===== config.mk =====
export PLATFORM = ihp-sg13g2
export DESIGN_NAME = not8_arbiter
export DESIGN_NICKNAME = d
export VERILOG_FILES = /design/src/rtl/not8_arbiter.sv
export SDC_FILE = /design/constraint.sdc
export NUM_CORES = 1
export LEC_CHECK = 0
export BUFFER_PORTS_ARGS = -buffer_cell sg13g2_buf_1
export CAP_MARGIN = 25
export CORE_MARGIN = 24
export CORE_UTILIZATION = 46
export CTS_CLUSTER_DIAMETER = 200
export CTS_CLUSTER_SIZE = 8
export DETAILED_ROUTE_END_ITERATION = 16
export PLACE_DENSITY = 0.75
export RECOVER_POWER = 25
export SETUP_SLACK_MARGIN = 0.05
export SLEW_MARGIN = 5
export SYNTH_ARGS = -nofsm -noshare
export SYNTH_HDL_FRONTEND = slang
export SYNTH_SLANG_ARGS = --single-unit

===== constraint.sdc =====
create_clock -name clk -period 2.7 [get_ports clk]
set_input_delay 0.27 -clock clk [delete_from_list [all_inputs] [get_ports clk]]
set_output_delay 0.27 -clock clk [all_outputs]
set_load 0.1 [all_outputs]

===== src/rtl/not8_arbiter.sv =====
// Round-robin arbiter that shares one 8-bit inverter between four requesters.
// Returns the winner's inverted operand and its ID over a valid/ready output.
module not8bit (
  input  logic [7:0] a_i,
  output logic [7:0] y_o
);
  assign y_o = ~a_i;
endmodule

module not8_arbiter #(
  parameter int WIDTH   = 8,
  parameter int NUM_REQ = 4
) (
  input  logic                     clk,
  input  logic                     rst_n,
  input  logic [NUM_REQ-1:0]       req,
  input  logic [NUM_REQ*WIDTH-1:0] din,
  input  logic                     out_ready,
  output logic [NUM_REQ-1:0]       gnt,
  output logic                     out_valid,
  output logic [1:0]               out_id,
  output logic [WIDTH-1:0]         result,
  output logic                     busy,
  output logic [1:0]               dbg_state_o
);

  typedef enum logic [1:0] {
    IDLE = 2'b00,
    EXEC = 2'b01,
    RESP = 2'b10
  } state_e;

  state_e             state_q, state_d;
  logic [NUM_REQ-1:0] gnt_q, gnt_d;
  logic               out_valid_q, out_valid_d;
  logic [1:0]         out_id_q, out_id_d;
  logic [WIDTH-1:0]   result_q, result_d;
  logic [WIDTH-1:0]   operand_q, operand_d;
  logic [1:0]         ptr_q, ptr_d;

  logic               win_found;
  logic [1:0]         win_id;
  logic [1:0]         cand_idx;
  logic [WIDTH-1:0]   inv_y;

  not8bit u_not8bit (
    .a_i (operand_q),
    .y_o (inv_y)
  );

  // Scan ptr+1, ptr+2, ptr+3, ptr; first requester found wins.
  always_comb begin
    win_found = 1'b0;
    win_id    = 2'd0;
    cand_idx  = 2'd0;
    for (int k = 1; k <= NUM_REQ; k++) begin
      cand_idx = ptr_q + 2'(k);
      if (!win_found && req[cand_idx]) begin
        win_found = 1'b1;
        win_id    = cand_idx;
      end
    end
  end

  // Output handshake: a result transfers on a rising edge where out_valid and
  // out_ready are both high; until then result, out_id and gnt stay frozen.
  always_comb begin
    state_d     = state_q;
    gnt_d       = gnt_q;
    out_valid_d = out_valid_q;
    out_id_d    = out_id_q;
    result_d    = result_q;
    operand_d   = operand_q;
    ptr_d       = ptr_q;
    case (state_q)
      IDLE: begin
        if (win_found) begin
          gnt_d     = NUM_REQ'(1) << win_id;
          operand_d = din[win_id*WIDTH +: WIDTH];
          out_id_d  = win_id;
          state_d   = EXEC;
        end
      end
      EXEC: begin
        result_d    = inv_y;
        out_valid_d = 1'b1;
        state_d     = RESP;
      end
      RESP: begin
        if (out_ready) begin
          out_valid_d = 1'b0;
          gnt_d       = '0;
          ptr_d       = out_id_q;
          state_d     = IDLE;
        end
      end
      default: begin
        out_valid_d = 1'b0;
        gnt_d       = '0;
        state_d     = IDLE;
      end
    endcase
  end

  always_ff @(posedge clk or negedge rst_n) begin
    if (!rst_n) begin
      state_q     <= IDLE;
      gnt_q       <= '0;
      out_valid_q <= 1'b0;
      out_id_q    <= 2'd0;
      result_q    <= '0;
      operand_q   <= '0;
      ptr_q       <= 2'd3;
    end else begin
      state_q     <= state_d;
      gnt_q       <= gnt_d;
      out_valid_q <= out_valid_d;
      out_id_q    <= out_id_d;
      result_q    <= result_d;
      operand_q   <= operand_d;
      ptr_q       <= ptr_d;
    end
  end

  assign gnt         = gnt_q;
  assign out_valid   = out_valid_q;
  assign out_id      = out_id_q;
  assign result      = result_q;
  assign busy        = (state_q != IDLE);
  assign dbg_state_o = state_q;

endmodule


==> results.cfg, run 1 <==
[power_and_ir_drop]
peakVddDrop_uv = 3471
cell_internal_pwr_uw = 1061
combinationalPowerShare_pct = 45.3
pwr_density_cell_nw_per_um2 = 633.8
power.share.switching_pct = 43.44
leakagePower_uw = 0.1433
sequentialPowerShare_pct = 46.7
power.clock.fraction_pct = 8.0
total_switching_power_uw = 815.3

[floorplanning]
floorplan.tapcells = 0
initial_core_util_pct = 50.07
rows = 18
design.core.area_sq_um = 5030
die-area_sq_um = 14880
floorplan.die.width_microns = 122.0
io_pins = 57
chipHeight_microns = 122.0

[routing]
drt_first_iter_violations = 73
wl_per_cell_microns = 26.76
via_count = 1236
routed_wl_microns = 5647
routed_via_density = 5.858
antenna_violating_nets_post_route = 0
residual_drc_count = 0
detail_route.first_pass.iterations = 4

[timing]
clock-skew-final_ns = 0.004426
slew_headroom_pct = 82.70
drv_fanout = 0
worst_hold_slack_ns = 0.2430
worst_pin_slew_ns = 0.4338
timing.setup.tns_ns = 0
period_minus_slack_ns = 1.371
maxSlewViolCount = 0
clock.fmax_mhz = 729.2
timing.final.setup_violations = 0
final-hold-violation-count = 0
grt_setup_unrepaired = no
layout_worst_path_cycle_share_pct = 50.79

[place]
port_buffers = 56
numPlacedInstances = 205
globalplace.congestion = 0.5754
postPlaceCellArea_sq_um = 2883
post-dp-hpwl_microns = 4827

[cts]
clk_pin_slew_ns = 0.05
inserted_clock_buffers = 5
clock-root-buffer = sg13g2_buf_4
cts_tree = done
ctsHoldBuffers = 0
cts_max_path_buffers = 2
clock_tree.htree_level_count = 2
clock-sinks = 27
cts.repair_timing.setup_buffer_count = 0
worstSkewPairLatency_ns = 0.20
cts_resized = 0

[logic_synthesis]
avgSynthCellArea_sq_um = 17.13
summed_instance_area_of_the_synthesized_netlist_sq_um = 2518
post_synth_main_area_contributors = sg13g2_dfrbpq_1, sg13g2_a221oi_1, sg13g2_o21ai_1
yosys_warnings = 1
ys_seq_elements = 27
synth_top_flop_cell = sg13g2_dfrbpq_1
synth_cell_types = 21
synth-seq-area-share_pct = 52.52
mappedNetlistNets = 186
synth_top_cell_by_area = sg13g2_dfrbpq_1
synthCells = 147
netlist.area_leader.share_pct = 52.52

[worst_setup_path]
timing_worst_setup_path_type = flip-flop to flip-flop
worstPathMaxFanout = 8
cp.arrival_ns = 1.44
cp_data_required_time_ns = 2.77
endpoint_kind = flip-flop
cp-start-kind = flip-flop

[final_layout]
instances_no_fill = 211
area_growth_syn_to_layout_pct = 17.58
final_layout_size_suffix_gt1_share_pct = 7.109
mostFrequentLayoutCells = sg13g2_buf_1, sg13g2_dfrbpq_1, sg13g2_o21ai_1, sg13g2_nand2_1, sg13g2_a221oi_1
fin_nets = 251
finish.instance_area_sq_um = 2961
antenna_cells = 0
layout.cells.most_common = sg13g2_buf_1

[grt]
first_global_vias = 1285
grt_pass1_wl_microns = 8712
grt-ovfl-total = 0
grtUsageTotal_pct = 5.433
grt_antenna_before_repair = 0
maximum_number_of_pins_on_one_net_before_global_route_repair = 9

[status]
run_status = finished, final reports clean

[run]
max-cap-violations = 0

[worst_hold_path]
worst_hold_path_type = input port to flip-flop
## flip-flops by register name, summed over array words and instances (netlist names)
register     count
operand_q        8
ptr_q            2
out_valid        1
dbg_state_o      2
gnt              4
out_id           2
result           8
## cells by family (layout without fill, tap and decap cells)
group	after synthesis	after routing	share of synthesized area, %
AO/OA/AOI/OAI	49	49	22.98
flip-flops	27	27	52.52
buffers and inverters	22	86	7.709
AND/OR/NAND/NOR	49	49	16.79
## cell usage after synthesis (2+ instances only)
cell,number
sg13g2_buf_1,4
sg13g2_a221oi_1,17
sg13g2_inv_1,12
sg13g2_buf_8,2
sg13g2_dfrbpq_1,27
sg13g2_nand2_1,21
sg13g2_a21oi_1,3
sg13g2_o21ai_1,21
sg13g2_nand2b_1,9
sg13g2_a21oi_2,7
sg13g2_buf_4,3
sg13g2_nor2_1,3
sg13g2_and2_1,10
## metal layers
metal	GRT usage (%)	routed length [microns]	vias up
Metal5	0	0	-
Metal4	0	39	0
Metal3	8.895	2603	16
Metal2	13.35	3004	555
Metal1	-	-	665
## worst paths after layout
check,depth (start not counted),start,to,slack (ns)
min,3,din[11],operand_q[3],0.24
max in group asynchronous,3,rst_n,gnt[3],1.78
max,7,ptr_q[0],operand_q[3],1.33
max reg2reg,7,ptr_q[0],operand_q[3],1.33
min reg2reg,2,result[1],result[1],0.28
min in group asynchronous,1,rst_n,operand_q[5],0.40
## power groups by stage
stage               Clock [uW]  Sequential, uW  Combinational (uW)
floorplan                    0            1230                 365
global placement             0             875                 840
detailed placement           0             883                 856
CTS                        153             878                 857
global route               168             892                 915
finish                     150             876                 850
## worst max-delay path: stages (launching register included)
cell and delay, ns:
sg13g2_dfrbpq_1 0.21, sg13g2_and2_1 0.09, sg13g2_o21ai_1 0.14, sg13g2_nand3_1 0.22, sg13g2_buf_1 0.17, sg13g2_buf_1 0.15
sg13g2_a221oi_1 0.19, sg13g2_a221oi_1 0.06
## final cells by class
type / instances / area, sq um
multi-input cells: 98 / 1002
flip-flops and latches: 27 / 1323
clock buffers: 5 / 72.58
fillers: 274 / 2068
clock inverters: 1 / 5.443
repair buffers: 68 / 493.5
inverters: 12 / 65.32
## metrics by stage
stage / utilization, % / total power, uW / worst slack (ns)
finish: 58.87 / 1877 / 1.329
detailed placement: 57.32 / 1739 / 1.155
global placement: 57.32 / 1715 / 1.230
global route: 58.87 / 1975 / 1.146
CTS: 58.87 / 1888 / 1.336
floorplan: - / 1599 / 1.454
Power figures use the tool's default switching activity.
==> run 2, diff against run 1 <==
- ABC_AREA: unset -> 1
- PLACE_DENSITY: 0.75 -> 0.76
- clock period: 2.7 -> 1.13 ns (I/O delays scaled with it)
==> results.cfg, run 2 <==
[timing]
worst_pin_slew_ns = 0.4388
maxSlewViolCount = 0
timing.final.ws_setup_ns = -0.2276
drv_fanout = 0
timing.final.setup_violations = 13
slew_headroom_pct = 82.50
grt_setup_unrepaired = yes
timing.setup.tns_ns = -2.376
period_minus_slack_ns = 1.358
final-hold-violation-count = 0
layout_worst_path_cycle_share_pct = 120.1
clock.fmax_mhz = 736.6
clock-skew-final_ns = 0.001430

[logic_synthesis]
yosys_warnings = 1
post_synth_main_area_contributors = sg13g2_dfrbpq_1, sg13g2_nand2_1, sg13g2_nand3_1
cell_with_the_most_instances_after_synthesis = sg13g2_nand2_1
ys_seq_elements = 27
avgSynthCellArea_sq_um = 14.35
synth_top_flop_cell = sg13g2_dfrbpq_1
synth_top_cell_by_area = sg13g2_dfrbpq_1
synth-seq-area-share_pct = 44.75
post_synth_most_frequent_cells = sg13g2_nand2_1, sg13g2_dfrbpq_1, sg13g2_nand3_1
synth_cell_types = 24
summed_instance_area_of_the_synthesized_netlist_sq_um = 2956
synthCells = 206
netlist.area_leader.share_pct = 44.75
mappedNetlistNets = 245

[worst_setup_path]
cp_data_required_time_ns = 1.21
rr_startpoint = ptr_q[0]
cp.arrival_ns = 1.44
worstPathMaxFanout = 7
timing.critical_path.slowest_stage_cell = sg13g2_dfrbpq_2
cp-start-kind = flip-flop
slowest_delay_ns = 0.20
endpoint_kind = flip-flop
timing_worst_setup_path_type = flip-flop to flip-flop
critPathLaunch = ptr_q[0]
path_cells = buf_8 > inv_8 > nand2_2 > nand2_2 > nor2_2 > nand4_1 > nand2_1 > nor2b_2 > nor2_2 > buf_2 > a21oi_1 > nor2b_1 > nor2_1

[grt]
maximum_number_of_pins_on_one_net_before_global_route_repair = 9
first_global_vias = 1665
grt_pass1_wl_microns = 10170
grtUsageTotal_pct = 5.553
grt-ovfl-total = 0
grt_antenna_before_repair = 0

[floorplanning]
design.core.area_sq_um = 6060
die-area_sq_um = 16430
floorplan.die.width_microns = 128.2
rows = 20
chipHeight_microns = 128.2
io_pins = 57
initial_core_util_pct = 48.77
floorplan.tapcells = 0

[routing]
routed_wl_microns = 6636
antenna_violating_nets_post_route = 0
drt_first_iter_violations = 79
residual_drc_count = 0
via_count = 1571
detail_route.first_pass.iterations = 4
wl_per_cell_microns = 21.97
routed_via_density = 5.202

[cts]
cts_max_path_buffers = 2
worstSkewPairLatency_ns = 0.20
clk_pin_slew_ns = 0.05
cts_tree = done
clock-root-buffer = sg13g2_buf_4
clock-sinks = 27
inserted_clock_buffers = 5
clock_tree.htree_level_count = 2

[run]
max-cap-violations = 0

[status]
run_status = finished, violations left
failed_checks = setup timing

[final_layout]
mostFrequentLayoutCells = sg13g2_buf_1, sg13g2_nand2_1, sg13g2_nand3_1, sg13g2_dfrbpq_1, sg13g2_nand2_2
layout.cells.most_common = sg13g2_buf_1
antenna_cells = 0
final_layout_size_suffix_gt1_share_pct = 23.84
area_growth_syn_to_layout_pct = 29.04
finish.instance_area_sq_um = 3814
fin_nets = 340

[place]
post-dp-hpwl_microns = 5506
globalplace.congestion = 0.5251
placement.setup.worst_slack_ns = -0.2124
postPlaceCellArea_sq_um = 3582
port_buffers = 56

[worst_hold_path]
worst_hold_path_type = input port to flip-flop
hold_path_startpoint = out_ready
## run 2: cell types whose count changed in the layout (fill, tap and decap cells not counted), moves of 6 or more
cell	delta
sg13g2_nor2_1	+8
sg13g2_nand2_2	+21
sg13g2_nor2b_1	+14
sg13g2_buf_1	+13
sg13g2_and2_1	-10
sg13g2_nor2b_2	+9
sg13g2_nand2_1	+10
sg13g2_a21oi_2	-6
sg13g2_nand3_1	+26
sg13g2_a221oi_1	-17
sg13g2_buf_2	+8
sg13g2_nor2_2	+13
sg13g2_o21ai_1	-6
## run 2: through the flow
| step | hold slack, ns | cells | util, % |
|---|---|---|---|
| 2_1_floorplan | 0.2100 | 206 | - |
| 3_3_place_gp | 0.2638 | 287 | 59.10 |
| 3_5_place_dp | 0.2664 | 287 | 59.10 |
| 4_1_cts | 0.1659 | 299 | 61.83 |
| 5_1_grt | 0.1992 | 302 | 62.93 |
| 6_report | 0.1649 | 302 | 62.93 |
## run 2: layout make-up
class | count | area, sq um
Timing Repair Buffer | 94 | 792.9
Clock inverter | 1 | 5.443
Inverter | 11 | 85.28
Multi-Input combinational cell | 162 | 1513
Clock buffer | 7 | 87.09
Fill cell | 337 | 2246
Sequential cell | 27 | 1330
## run 2: path summary, 6_finish.rpt
path,slack [ns],depth (start not counted),end
max,-0.23,13,operand_q[2]
min,0.16,3,dbg_state_o[1]
max reg2reg,-0.23,13,operand_q[2]
min reg2reg,0.28,1,result[1]
max in group asynchronous,0.60,2,dbg_state_o[1]
min in group asynchronous,0.25,1,operand_q[4]
## run 2: kinds of logic (layout without fill, tap and decap cells)
logic type	Yosys count	after routing	share of synthesized area, %
AOI/OAI and AO/OA	20	20	6.262
xor gates and xnor gates	2	2	0.9822
buffers and inverters	17	113	6.568
DFF	27	27	44.75
and+or+nand+nor	140	140	41.44
## run 2: layer usage
| metal | part of all wire, % | track usage (%) | vias to the layer above | wire length (microns) |
|---|---|---|---|---|
| Metal5 | 0 | 0 | - | 0 |
| Metal4 | 0.96 | 0 | 0 | 64 |
| Metal3 | 47 | 9.419 | 15 | 3134 |
| Metal2 | 52 | 13.21 | 679 | 3437 |
| Metal1 | - | - | 877 | - |
## run 2: worst max-delay path: cells and delay by family (launching register included)
kind                   cells  cell delay (ns)
AND/OR/NAND/NOR            9             0.75
buffers and inverters      3             0.23
flip-flops                 1             0.20
AO/OA/AOI/OAI              1             0.06
## run 2: timing repair
| action | CTS | global route |
|---|---|---|
| endpoints found under the setup margin | 14 | 15 |
| pin swaps | 11 | 15 |
| setup buffers | 5 | 4 |
| hold buffers | 0 | 0 |
| gates resized for setup | 9 | 14 |
Power of run 2 is left out: the tool's default activity adds up to more than one toggle a clock period on the data nets, which glitch-free logic cannot reach.
